$ cat src/rtl/memory_arbiter_pkg.sv
// Shared memory-side types: bus word, RAM handshake state, arbiter state.
// Imported by the cache control interface and the arbiter.
package cpu_types_pkg;

    typedef logic [31:0] word_t;

    typedef enum logic [1:0] {
        FREE   = 2'd0,
        BUSY   = 2'd1,
        ACCESS = 2'd2,
        ERROR  = 2'd3
    } ramstate_t;

    typedef enum logic [1:0] {
        IDLE   = 2'd0,
        DGRANT = 2'd1,
        IGRANT = 2'd2
    } arb_state_t;

endpackage

$ cat src/rtl/memory_arbiter_if.sv
// Cache <-> memory-controller control bundle.
// cc is the controller end; caches is the cache/RAM end.
interface cache_control_if;
    import cpu_types_pkg::*;

    logic      iREN, dREN, dWEN;
    word_t     iaddr, daddr, dstore;
    logic      iwait, dwait;
    word_t     iload, dload;
    logic      ramREN, ramWEN;
    word_t     ramaddr, ramstore, ramload;
    ramstate_t ramstate;
    logic      ccwait, ccinv;
    word_t     ccsnoopaddr;
    logic      ccwrite, cctrans;

    modport cc (
        input  iREN, dREN, dWEN,
        input  iaddr, daddr, dstore,
        input  ramload, ramstate,
        input  ccwrite, cctrans,
        output iwait, dwait, iload, dload,
        output ramREN, ramWEN, ramaddr, ramstore,
        output ccwait, ccinv, ccsnoopaddr
    );

    modport caches (
        output iREN, dREN, dWEN,
        output iaddr, daddr, dstore,
        output ramload, ramstate,
        output ccwrite, cctrans,
        input  iwait, dwait, iload, dload,
        input  ramREN, ramWEN, ramaddr, ramstore,
        input  ccwait, ccinv, ccsnoopaddr
    );

endinterface

$ cat src/rtl/memory_arbiter.sv
// Single-port RAM arbiter between icache and dcache, dcache-first
// with a starvation cap that forces an icache grant.
module memory_arbiter
    import cpu_types_pkg::*;
#(
    parameter int STARVE_MAX = 4
) (
    input logic       CLK,
    input logic       nRST,
    cache_control_if.cc ccif
);

    localparam int CW = $clog2(STARVE_MAX + 1);
    typedef logic [CW-1:0] cnt_t;
    localparam cnt_t CMAX = cnt_t'(STARVE_MAX);

    arb_state_t state_q, state_d, st;
    cnt_t       starve_q, starve_d;
    logic       dreq, acc;

    assign dreq = ccif.dREN | ccif.dWEN;
    assign acc  = (ccif.ramstate == ACCESS);

    always_comb begin
        state_d  = state_q;
        starve_d = starve_q;
        unique case (state_q)
            IDLE: begin
                if (ccif.iREN && starve_q == CMAX) begin
                    state_d  = IGRANT;
                    starve_d = '0;
                end else if (dreq) begin
                    state_d = DGRANT;
                    if (ccif.iREN && starve_q != CMAX)
                        starve_d = starve_q + cnt_t'(1);
                end else if (ccif.iREN) begin
                    state_d  = IGRANT;
                    starve_d = '0;
                end
            end
            DGRANT: if (!dreq || acc) state_d = IDLE;
            IGRANT: if (!ccif.iREN || acc) state_d = IDLE;
            default: state_d = IDLE;
        endcase
    end

    always_ff @(posedge CLK) begin
        if (!nRST) begin
            state_q  <= IDLE;
            starve_q <= '0;
        end else begin
            state_q  <= state_d;
            starve_q <= starve_d;
        end
    end

    // Decode as IDLE while reset is held so no wait can drop mid-reset.
    assign st = nRST ? state_q : IDLE;

    always_comb begin
        ccif.iwait    = 1'b1;
        ccif.dwait    = 1'b1;
        ccif.ramREN   = 1'b0;
        ccif.ramWEN   = 1'b0;
        ccif.ramaddr  = '0;
        ccif.ramstore = '0;
        unique case (st)
            DGRANT: begin
                ccif.ramaddr  = ccif.daddr;
                ccif.ramstore = ccif.dstore;
                ccif.ramWEN   = ccif.dWEN;
                ccif.ramREN   = ccif.dREN & ~ccif.dWEN;
                ccif.dwait    = ~acc;
            end
            IGRANT: begin
                ccif.ramaddr = ccif.iaddr;
                ccif.ramREN  = 1'b1;
                ccif.iwait   = ~acc;
            end
            default: ;
        endcase
    end

    assign ccif.iload       = ccif.ramload;
    assign ccif.dload       = ccif.ramload;
    assign ccif.ccwait      = 1'b0;
    assign ccif.ccinv       = 1'b0;
    assign ccif.ccsnoopaddr = '0;

endmodule

$ cat src/flat_wrapper.sv
// flat-port wrapper written by rule: the top's interface ports become plain ports
module memory_arbiter_flat import cpu_types_pkg::*;
#(
    parameter int STARVE_MAX = 4
)
  (CLK, nRST, ccif_iREN, ccif_dREN, ccif_dWEN, ccif_iaddr, ccif_daddr, ccif_dstore, ccif_ramload, ccif_ramstate, ccif_ccwrite, ccif_cctrans, ccif_iwait, ccif_dwait, ccif_iload, ccif_dload, ccif_ramREN, ccif_ramWEN, ccif_ramaddr, ccif_ramstore, ccif_ccwait, ccif_ccinv, ccif_ccsnoopaddr);
  cache_control_if ccif_i ();
  input logic CLK;
  input logic nRST;
  input wire logic [$bits(ccif_i.iREN)-1:0] ccif_iREN;
  input wire logic [$bits(ccif_i.dREN)-1:0] ccif_dREN;
  input wire logic [$bits(ccif_i.dWEN)-1:0] ccif_dWEN;
  input wire logic [$bits(ccif_i.iaddr)-1:0] ccif_iaddr;
  input wire logic [$bits(ccif_i.daddr)-1:0] ccif_daddr;
  input wire logic [$bits(ccif_i.dstore)-1:0] ccif_dstore;
  input wire logic [$bits(ccif_i.ramload)-1:0] ccif_ramload;
  input wire logic [$bits(ccif_i.ramstate)-1:0] ccif_ramstate;
  input wire logic [$bits(ccif_i.ccwrite)-1:0] ccif_ccwrite;
  input wire logic [$bits(ccif_i.cctrans)-1:0] ccif_cctrans;
  output wire logic [$bits(ccif_i.iwait)-1:0] ccif_iwait;
  output wire logic [$bits(ccif_i.dwait)-1:0] ccif_dwait;
  output wire logic [$bits(ccif_i.iload)-1:0] ccif_iload;
  output wire logic [$bits(ccif_i.dload)-1:0] ccif_dload;
  output wire logic [$bits(ccif_i.ramREN)-1:0] ccif_ramREN;
  output wire logic [$bits(ccif_i.ramWEN)-1:0] ccif_ramWEN;
  output wire logic [$bits(ccif_i.ramaddr)-1:0] ccif_ramaddr;
  output wire logic [$bits(ccif_i.ramstore)-1:0] ccif_ramstore;
  output wire logic [$bits(ccif_i.ccwait)-1:0] ccif_ccwait;
  output wire logic [$bits(ccif_i.ccinv)-1:0] ccif_ccinv;
  output wire logic [$bits(ccif_i.ccsnoopaddr)-1:0] ccif_ccsnoopaddr;
  assign ccif_i.iREN = ccif_iREN;
  assign ccif_i.dREN = ccif_dREN;
  assign ccif_i.dWEN = ccif_dWEN;
  assign ccif_i.iaddr = ccif_iaddr;
  assign ccif_i.daddr = ccif_daddr;
  assign ccif_i.dstore = ccif_dstore;
  assign ccif_i.ramload = ccif_ramload;
  assign ccif_i.ramstate = ccif_ramstate;
  assign ccif_i.ccwrite = ccif_ccwrite;
  assign ccif_i.cctrans = ccif_cctrans;
  assign ccif_iwait = ccif_i.iwait;
  assign ccif_dwait = ccif_i.dwait;
  assign ccif_iload = ccif_i.iload;
  assign ccif_dload = ccif_i.dload;
  assign ccif_ramREN = ccif_i.ramREN;
  assign ccif_ramWEN = ccif_i.ramWEN;
  assign ccif_ramaddr = ccif_i.ramaddr;
  assign ccif_ramstore = ccif_i.ramstore;
  assign ccif_ccwait = ccif_i.ccwait;
  assign ccif_ccinv = ccif_i.ccinv;
  assign ccif_ccsnoopaddr = ccif_i.ccsnoopaddr;
  memory_arbiter #(.STARVE_MAX(STARVE_MAX)) u_core (.CLK(CLK), .nRST(nRST), .ccif(ccif_i));
endmodule
$ cat config.mk
export PLATFORM = asap7
export DESIGN_NAME = memory_arbiter_flat
export DESIGN_NICKNAME = d
export VERILOG_FILES = /design/src/rtl/memory_arbiter_pkg.sv /design/src/rtl/memory_arbiter_if.sv /design/src/rtl/memory_arbiter.sv /design/src/flat_wrapper.sv
export SDC_FILE = /design/constraint.sdc
export NUM_CORES = 1
export LEC_CHECK = 0
export BUFFER_PORTS_ARGS = -buffer_cell BUFx4_ASAP7_75t_R
export CORE_ASPECT_RATIO = 0.8
export CORE_UTILIZATION = 29
export CORNER = WC
export DETAILED_ROUTE_END_ITERATION = 12
export HOLD_SLACK_MARGIN = 15.0
export PLACE_DENSITY = 0.92
export SETUP_SLACK_MARGIN = 2.0
export SLEW_MARGIN = 20
export SYNTH_ARGS = -nofsm -noshare
export SYNTH_HDL_FRONTEND = slang
export SYNTH_SLANG_ARGS = --single-unit
$ cat constraint.sdc
# times in ps, capacitances in fF
create_clock -name CLK -period 370 [get_ports CLK]
set_clock_uncertainty 15 [all_clocks]
set_input_delay 37 -clock CLK [delete_from_list [all_inputs] [get_ports CLK]]
set_output_delay 37 -clock CLK [all_outputs]
set_load 2 [all_outputs]
==> results of run 1 <==
==> how the worst max path moves through the flow <==
stage	startpoint	end	cells after the start
after floorplan	u_core.state_q[1]	u_core.starve_q[2]	5
after global placement	u_core.state_q[0]	ccif_ramaddr[29]	5
after detailed placement	u_core.state_q[0]	ccif_ramaddr[22]	5
after CTS	u_core.state_q[1]	ccif_ramaddr[20]	5
after global routing	u_core.state_q[1]	ccif_ramaddr[30]	5
final	u_core.state_q[1]	ccif_ramstore[17]	4
==> per-stage QoR <==
stage	cells	hold WS (ps)
after floorplan	251	27.0
after global placement	370	59.1
after detailed placement	370	59.1
after CTS	384	18.5
after global routing	388	17.8
final	388	19.6
==> power groups by stage <==
stage	combinational [mW]	clock (mW)	sequential [mW]
after CTS	0.0768	0.0136	0.0147
after global placement	0.0660	0	0.0149
final	0.0796	0.0134	0.0147
after global routing	0.0825	0.0143	0.0147
after detailed placement	0.0665	0	0.0150
after floorplan	0.0461	0	0.0152
==> area by class of cell <==
class	count	share of cell area
timing repair buffer	189	0.568
multi-input combinational	95	0.295
tap	54	0.0418
tie	34	0.0395
sequential	5	0.0387
inverter	7	0.00851
clock buffer	4	0.00774
==> layer usage <==
layer	GRT usage	vias up	routed length, um
M7	0	-	0
M6	0.0163	2	12
M5	0.0730	30	135
M4	0.0565	205	143
M3	0.152	246	320
M2	0.171	984	263
M1	-	821	-
==> layout by cell type, fill, tap and decap left out <==
cell type	count
AND2x2	33
AND2x4	2
AND3x1	2
AND3x2	1
AND3x4	3
AND4x2	1
AO21x1	1
AO22x1	1
AO22x2	32
AOI21x1	1
BUFx12f	2
BUFx2	9
BUFx3	2
BUFx4	134
BUFx4f	1
BUFx6f	45
DFFHQNx1	5
INVx1	6
INVx2	1
NAND2x1	5
NOR2x1	3
OA211x2	4
OA21x2	2
OA31x2	1
OR2x2	1
OR3x1	1
TIELOx1	34
XNOR2x1	1
==> cells by family (layout without fill, tap and decap cells) <==
kind of cell	count (synthesis)	count (layout)	share of synthesized area
simple gates	52	52	0.231
buf+inv	117	200	0.414
other cells	1	34	0.00214
flops	5	5	0.0714
compound gates	42	42	0.273
xor+xnor	1	1	0.00857
==> registers in the layout, summed over array words and instances, names as in the netlist <==
name and count:
u_core.starve_q 3, u_core.state_q 2
==> timing repair <==
action | in CTS | in global routing
setup buffers | 3 | 4
pin swaps | 25 | 12
gates resized for setup | 120 | 14
setup endpoints to repair | 68 | 68
cloned | 7 | 0
==> summary.md, run 1 <==
| Metric | Value |
|---|---|
| I/O pins | `about 300` |
| Htree depth | `1` |
| Internal power | `0.0732 mW` |
| Final setup fails | `65` |
| Layout Utilization | `0.553` |
| Multi-input combinational cell area | `11.1 um^2` |
| Synth warn | `1` |
| Clock sink count | `5` |
| DP Area | `around 33 um^2` |
| Floorplan row count | `27` |
| Most numerous cell in the Yosys netlist | `BUFx2` |
| Number of global-route vias before repair | `2330` |
| Setup TNS | `-467 ps` |
| Max incr delay on CP | `98 ps` |
| Hold path start | `nRST` |
| Commonest cells in the netlist | `BUFx2, AND2x2, AO22x1, AO22x2, INVx1` |
| Final Critical Period | `381 ps` |
| Critical path launch point type | `register` |
| Fin area | `~38 um^2` |
| Synth cell types | `23` |
| Final Max Slew Viols | `0` |
| Clk pwr share | `0.124` |
| Switching share of power | `0.313` |
| DIE WIDTH | `11.4 um` |
| Root Driver | `BUFx2` |
| Area grow syn2layout | `84.6%` |
| Maxcap violations | `0` |
| Worst R2R Start | `u_core.state_q[1]` |
| Share of cells above drive strength 1 | `0.820` |
| Top_reg_cell synth | `DFFHQNx1` |
| Clock latency at the later pin of the worst-skew pair | `52 ps` |
| WP data required | `318 ps` |
| RSZ-0062 raised after global routing | `yes` |
| Sequential area share after synthesis | `0.0714` |
| Inserted Clock Buffers | `3` |
| Area leader, netlist | `BUFx2` |
| Hold EP | `u_core.starve_q[1]` |
| Synth Cell Area | `20.4 um^2` |
| DR pass1 iterations | `2` |
| Fin crit share | `1.03` |
| Largest net degree at the start of global routing | `23` |
| Final ANT Viol Nets | `0` |
| First-pass GRT wire length | `1240 um` |
| Peak supply drop | `0.796 mV` |
| Top cell type's share of synthesized area | `0.375` |
| # diodes | `0` |
| Worst path arrival time | `329 ps` |
| Lkg Pwr | `790 nW` |
| Sequential group share of total power | `0.137` |
| Hold Crit Depth | `2` |
| Worst slew margin | `0.791` |
| Total power draw | `0.108 mW` |
| CP max FO | `22` |
| Setup crit end kind | `output pin` |
| Mapped Cells | `218` |
| DRC | `0` |
| Die footprint | `around 110 um^2` |
| Vias | `2288` |
| Initial Util | `0.300` |
| FF+latch area | `around 1.5 um^2` |
| Cts hold-fix bufs | `0` |
| Reg-to-reg slack, setup | `2 ps` |
| Crit-path leading delay family | `flip-flops` |
| Drt initial violations | `34` |
| Fin. Hold Viols | `0` |
| PwrDens | `2860 mW/mm^2` |
| Port Buffers | `170` |
| Vias/cell | `5.90` |
| Status | `finished with violations` |
| Clock-pin transition on the worst setup and hold timing paths | `19 ps` |
| Asr flop ratio synth | `0` |
| Fmax | `2.63 GHz` |
| Fill count | `331` |
| Die height | `9.50 um` |
| Sw power | `0.0337 mW` |
| CTS tree | `built` |
| Grt total ovfl | `0` |
| Maximum clock insertion buffer count | `2` |
| HPWL reported at the end of detailed placement | `a little under 700 um` |
| Crit Path Class | `reg2out` |
| Seq cells post-synth | `5` |
| Worst Hold Class | `in2reg` |
| R2r worst-path depth | `7` |
| CP cell instances | `AND3x4 -> BUFx12f -> AND2x2 -> BUFx4` |
| Crit path buffers/inverters | `2` |
| Final nets | `~470` |
| WL/cell | `2.26 um` |
| Syn_area_per_cell | `0.0936 um^2` |
| Area of the core | `68.1 um^2` |
| Slowest CP cell | `DFFHQNx1` |
| Combinational power share | `0.739` |
| Worst slew pin tran | `~67 ps` |
| Routability Congestion | `0.557` |
| Ranking of synthesized cells by area | `BUFx2, AND2x2, AO22x1` |
| Terminus of the critical flop-to-flop path | `u_core.starve_q[2]` |
| Post-place setup slack | `23.3 ps` |
| Total Wirelength | `876 um` |
| Setup ws final | `-10.9 ps` |
| Global Route Usage Sum | `0.0925` |
| Failing checks | `negative setup slack` |
Note: power is estimated with default switching activity, not from simulation.
==> inputs of run 2 (changes only) <==
--- a/config.mk
+++ b/config.mk
@@ -5,13 +5,14 @@
 export SDC_FILE = /design/constraint.sdc
 export NUM_CORES = 1
 export LEC_CHECK = 0
+export ABC_AREA = 1
 export BUFFER_PORTS_ARGS = -buffer_cell BUFx4_ASAP7_75t_R
 export CORE_ASPECT_RATIO = 0.8
-export CORE_UTILIZATION = 29
+export CORE_UTILIZATION = 31
 export CORNER = WC
 export DETAILED_ROUTE_END_ITERATION = 12
 export HOLD_SLACK_MARGIN = 15.0
-export PLACE_DENSITY = 0.92
+export PLACE_DENSITY = 0.91
 export SETUP_SLACK_MARGIN = 2.0
 export SLEW_MARGIN = 20
 export SYNTH_ARGS = -nofsm -noshare
==> run 2 against run 1 <==
Against the previous run: the flow still finishes with violations (negative setup slack); sequential share of layout area is 0.17 points higher; flip-flop and latch count stayed put; cell area is 4.3% lower; wire length is 2.4% lower; hold slack better by 0.95 ps; combinational power is 5.4% lower; synthesized cell count is 20% higher; utilization is 6.2 points lower; via count is 3.6% higher; register-to-register slack better by 11 ps; clock power hardly changed; non-clock buffer count is 10 lower.
==> summary.md, run 2 <==
| Metric | Value |
|---|---|
| Commonest cells in the netlist | `BUFx2, AND2x2, AO32x1, BUFx3, INVx1` |
| Fmax | `2.62 GHz` |
| R2r worst-path depth | `7` |
| Initial Util | `0.322` |
| # diodes | `0` |
| Grt total ovfl | `0` |
| CP max FO | `28` |
| Final nets | `473` |
| Sequential area share after synthesis | `0.0617` |
| Floorplan row count | `28` |
| Worst path arrival time | `330 ps` |
| Vias/cell | `6.06` |
| Total Wirelength | `855 um` |
| Port Buffers | `170` |
| Synth Cell Area | `23.6 um^2` |
| Instance count on the critical path | `5` |
| Drt initial violations | `44` |
| Max incr delay on CP | `89 ps` |
| HPWL reported at the end of detailed placement | `714 um` |
| Top_reg_cell synth | `DFFHQNx1` |
| Hold Crit Depth | `2` |
| Inserted Clock Buffers | `3` |
| Largest net degree at the start of global routing | `33` |
| Top flop regs | `u_core.starve_q: 3 flops, u_core.state_q: 2 flops` |
| Lkg Pwr | `703 nW` |
| Placed cell count | `384` |
| Die height | `9.81 um` |
| Peak supply drop | `0.669 mV` |
| Fin. Hold Viols | `0` |
| Worst slew pin tran | `73.5 ps` |
| Syn_area_per_cell | `0.0906 um^2` |
| Mapped Cells | `261` |
| Most frequent cells in the layout | `BUFx4, AND2x2, TIELOx1` |
| Setup crit end kind | `output pin` |
| Combinational power share | `0.728` |
| Final Critical Period | `382 ps` |
| Max reg flops | `3` |
| Maximum clock insertion buffer count | `2` |
| Global Route Usage Sum | `0.0866` |
| Die footprint | `115 um^2` |
| Status | `finished with violations` |
| Vias | `2370` |
| Synth cell types | `24` |
| RSZ-0062 raised after global routing | `yes` |
| Most numerous cell in the Yosys netlist | `BUFx2` |
| PwrDens | `2870 mW/mm^2` |
| Layout Utilization | `0.491` |
| Crit Path Class | `reg2out` |
| Root Driver | `BUFx2` |
| Final ANT Viol Nets | `0` |
| Final setup fails | `50` |
| Synth warn | `1` |
| Final Non-Filler Cells | `391` |
| Htree depth | `1` |
| Largest Register | `u_core.starve_q` |
| Asr flop ratio synth | `0` |
| Sw power | `between 0.03 and 0.04 mW` |
| Switching share of power | `0.338` |
| WP data required | `approximately 320 ps` |
| Crit path buffers/inverters | `3` |
| Worst slew margin | `0.770` |
| First-pass GRT wire length | `~1300 um` |
| Routability Congestion | `0.544` |
| DR pass1 iterations | `3` |
| Fin crit share | `1.03` |
| Area leader, netlist | `BUFx2` |
| Total power draw | `between 0.1 and 0.15 mW` |
| Sequential group share of total power | `0.145` |
| Fin area | `36.1 um^2` |
| Internal power | `0.0679 mW` |
| Ranking of synthesized cells by area | `BUFx2, AO32x1, AND2x2` |
| Share of cells above drive strength 1 | `0.681` |
| CTS tree | `built` |
| Clock latency at the later pin of the worst-skew pair | `51 ps` |
| DRC | `0` |
| Clk pwr share | `0.127` |
| Maxcap violations | `0` |
| Failing checks | `negative setup slack` |
| Clock sink count | `5` |
| Area of the core | `~73 um^2` |
| I/O pins | `303` |
| Slowest CP cell | `DFFHQNx1` |
| WL/cell | `approximately 2.2 um` |
| Top cell type's share of synthesized area | `0.321` |
| Number of global-route vias before repair | `2462` |
| Critical path launch point type | `register` |
| Seq cells post-synth | `5` |
| Commonest non-fill, non-tap cell in the layout | `BUFx4` |
| Final Max Slew Viols | `0` |
| Area grow syn2layout | `52.5%` |
| DIE WIDTH | `between 10 and 15 um` |
| Setup ws final | `-11.7 ps` |
| DP Area | `between 30 and 40 um^2` |
| Clock-pin transition on the worst setup and hold timing paths | `18 ps` |
| Worst Hold Class | `in2reg` |
| CP cell instances | `INVx3 -> AND3x4 -> BUFx12f -> AO32x1 -> BUFx6f` |
| Crit-path leading delay family | `flip-flops` |
## run 2: changes by cell type after synthesis, sizes merged, moves of 2 or more
cell / previous run / this run
BUF: 110 / 144
AO22: 33 / 0
AO32: 0 / 33
INV: 7 / 12
OA211: 4 / 0
OAI21: 0 / 4
NAND2: 5 / 8
NOR2: 3 / 6
AND3: 6 / 4
AOI21: 1 / 3
OA21: 2 / 0
## run 2: kinds of logic (layout without fill, tap and decap cells)
group / after synthesis / count (layout) / synth area share
other: 1 / 34 / 0.00185
AOI/OAI and AO/OA: 41 / 41 / 0.201
DFF: 5 / 5 / 0.0617
and+or+nand+nor: 57 / 59 / 0.222
buffers and inverters: 156 / 195 / 0.507
xor gates and xnor gates: 1 / 1 / 0.00678
## run 2: power groups by stage
stage	Sequential, mW	Clock [mW]	Combinational, mW
final	0.0150	0.0132	0.0753
after global routing	0.0151	0.0140	0.0783
after CTS	0.0150	0.0133	0.0748
after detailed placement	0.0154	0	0.0679
after global placement	0.0154	0	0.0671
after floorplan	0.0156	0	0.0548
## run 2: cell type report
| type | instances | area (um^2) |
|---|---|---|
| clock buffer | 4 | 0.292 |
| fill | 395 | 37.4 |
| inverter | 12 | 0.583 |
| multi-input combinational | 101 | 10.5 |
| sequential | 5 | 1.46 |
| tap | 56 | 1.63 |
| tie | 34 | 1.49 |
| timing repair buffer | 179 | 20.1 |
## run 2: worst paths after layout
path	start	endpoint	slack, ps
hold reg to reg	u_core.starve_q[1]	u_core.starve_q[1]	95
hold / removal	nRST	u_core.starve_q[0]	21
setup reg to reg	u_core.state_q[0]	u_core.starve_q[1]	12
setup / recovery	u_core.state_q[0]	ccif_ramaddr[8]	-12
## run 2: per-layer routing
metal	routed length, um	GRT usage
M7	0	0
M6	18	0.0194
M5	99	0.0531
M4	134	0.0496
M3	354	0.167
M2	249	0.146
## run 2: per-stage QoR
stage / setup WS (ps) / hold WS (ps) / setup TNS, ps
finish: -11.7 / 20.6 / -357
global route: -22.0 / 18.6 / -1029
CTS: -10.7 / 20.3 / -343
detailed placement: 22.5 / 59.1 / 0
global placement: 24.4 / 59.1 / 0
floorplan: 36.1 / 25.9 / 0
## run 2: timing repair
action | 4_1_cts | 5_1_grt
hold buffers | 0 | 0
setup endpoints to repair | 66 | 65
setup buffers | 1 | 0
pin swaps | 3 | 2
cloned | 2 | 0
resized for setup | 67 | 8
==> inputs of run 3 (changes only) <==
--- a/config.mk
+++ b/config.mk
@@ -14,6 +14,7 @@
 export HOLD_SLACK_MARGIN = 15.0
 export PLACE_DENSITY = 0.91
 export SETUP_SLACK_MARGIN = 2.0
+export SKIP_LAST_GASP = 1
 export SLEW_MARGIN = 20
 export SYNTH_ARGS = -nofsm -noshare
 export SYNTH_HDL_FRONTEND = slang
==> run 3 against run 2 <==
Against the previous run: the run still ends with negative setup slack unresolved; combinational power down 5.0%; cell area down 3.9%; sequential power about the same.
==> summary.md, run 3 (same netlist as run 2, synthesis figures left out) <==
| Metric | Value |
|---|---|
| Final Non-Filler Cells | `391` |
| Max reg flops | `3` |
| Final nets | `approximately 470` |
| Htree depth | `1` |
| Cts hold-fix bufs | `0` |
| Root Driver | `BUFx2` |
| Area grow syn2layout | `46.5%` |
| Crit Path Class | `reg2out` |
| Crit path buffers/inverters | `3` |
| CP cell instances | `INVx3 -> AND3x4 -> BUFx12f -> AO32x1 -> BUFx4` |
| Drt initial violations | `63` |
| Final setup fails | `45` |
| I/O pins | `303` |
| Worst path arrival time | `between 300 and 400 ps` |
| Port Buffers | `170` |
| Global Route Usage Sum | `0.0849` |
| DR pass1 iterations | `2` |
| Initial Util | `0.322` |
| DIE WIDTH | `11.8 um` |
| RSZ-0062 raised after global routing | `yes` |
| Die height | `about 9.8 um` |
| PwrDens | `roughly 2900 mW/mm^2` |
| DP Area | `about 33 um^2` |
| Number of global-route vias before repair | `2436` |
| Worst Hold Class | `in2reg` |
| Grt total ovfl | `0` |
| Worst slew pin tran | `73.0 ps` |
| Max incr delay on CP | `slightly below 90 ps` |
| Layout Utilization | `0.472` |
| Critical path launch point type | `register` |
| Most frequent cells in the layout | `BUFx4, AND2x2, TIELOx1` |
| Clock sink count | `5` |
| Setup TNS | `-702 ps` |
| Top flop regs | `u_core.starve_q: 3 flops, u_core.state_q: 2 flops` |
| Largest Register | `u_core.starve_q` |
| Final Critical Period | `between 300 and 400 ps` |
| Placed cell count | `384` |
| CTS tree | `built` |
| DRC | `0` |
| Maximum clock insertion buffer count | `2` |
| Area of the core | `73.5 um^2` |
| WP data required | `318 ps` |
| Peak supply drop | `0.665 mV` |
| Die footprint | `around 120 um^2` |
| Final ANT Viol Nets | `0` |
| WL/cell | `2.16 um` |
| Lkg Pwr | `approximately 630 nW` |
| Inserted Clock Buffers | `3` |
| Total Wirelength | `846 um` |
| Commonest non-fill, non-tap cell in the layout | `BUFx4` |
| Vias | `2400` |
| Failing checks | `negative setup slack` |
| CP max FO | `28` |
| Fin. Hold Viols | `0` |
| Fin area | `34.7 um^2` |
| Post-place setup slack | `22.5 ps` |
| Maxcap violations | `0` |
| Clock-pin transition on the worst setup and hold timing paths | `18 ps` |
| # diodes | `0` |
| Setup crit end kind | `output pin` |
| Setup ws final | `-20.5 ps` |
| Share of cells above drive strength 1 | `0.681` |
| Worst hold slack | `about 21 ps` |
| Status | `finished with violations` |
| Floorplan row count | `28` |
| Vias/cell | `6.14` |
| Crit-path leading delay family | `buffers and inverters` |
| HPWL reported at the end of detailed placement | `714 um` |
| Largest net degree at the start of global routing | `33` |
| Clock latency at the later pin of the worst-skew pair | `approximately 51 ps` |
| Final Max Slew Viols | `0` |
| Routability Congestion | `0.544` |
| First-pass GRT wire length | `1250 um` |
| Worst slew margin | `0.772` |
| Fmax | `about 2.6 GHz` |
| Fin crit share | `1.06` |
| Total power draw | `0.0997 mW` |
| Slowest CP cell | `DFFHQNx1` |
-- run 3: cell type report --
| type | instances | area, um^2 |
|---|---|---|
| fillers | 403 | 38.8 |
| well taps | 56 | 1.63 |
| inverters | 12 | 0.583 |
| flip-flops and latches | 5 | 1.46 |
| clock buffers | 4 | 0.292 |
| multi-input cells | 101 | 10.5 |
| tie cells | 34 | 1.49 |
| repair buffers | 179 | 18.7 |
-- run 3: report_power, final --
group	internal, mW	switching (mW)	leakage [nW]	total (mW)
clock	0.00841	0.00476	3.77	0.0132
sequential	0.0140	0.00102	13.6	0.0150
combinational	0.0428	0.0281	615	0.0715
-- run 3: worst reg2reg max path, delay by kind of cell, from the launching register on --
| kind | cells | stage delay (ps) |
|---|---|---|
| buffers and inverters | 3 | 108 |
| DFF | 1 | 90 |
| AOI/OAI and AO/OA | 1 | 29 |
| and+or+nand+nor | 3 | 97 |
-- run 3: worst paths after layout --
| path | to | start | slack (ps) | cells past startpoint |
|---|---|---|---|---|
| min | u_core.starve_q[0] | nRST | 21 | 2 |
| max reg2reg | u_core.starve_q[1] | u_core.state_q[0] | 12 | 7 |
| min reg2reg | u_core.starve_q[1] | u_core.starve_q[1] | 95 | 2 |
| max | ccif_ramaddr[8] | u_core.state_q[0] | -21 | 5 |
-- run 3: what timing repair did --
item,CTS,global route
setup endpoints to repair,66,66
gates cloned,2,0
pin swaps,2,0
setup buffers,1,0
gates resized for setup,9,2
-- run 3: metal layers --
metal / up-vias / track usage / wire [um]
M3: 263 / 0.161 / 352
M7: - / 0 / 0
M1: 857 / - / -
M6: 0 / 0.0194 / 18
M2: 1065 / 0.145 / 238
M5: 38 / 0.0535 / 99
M4: 177 / 0.0475 / 137
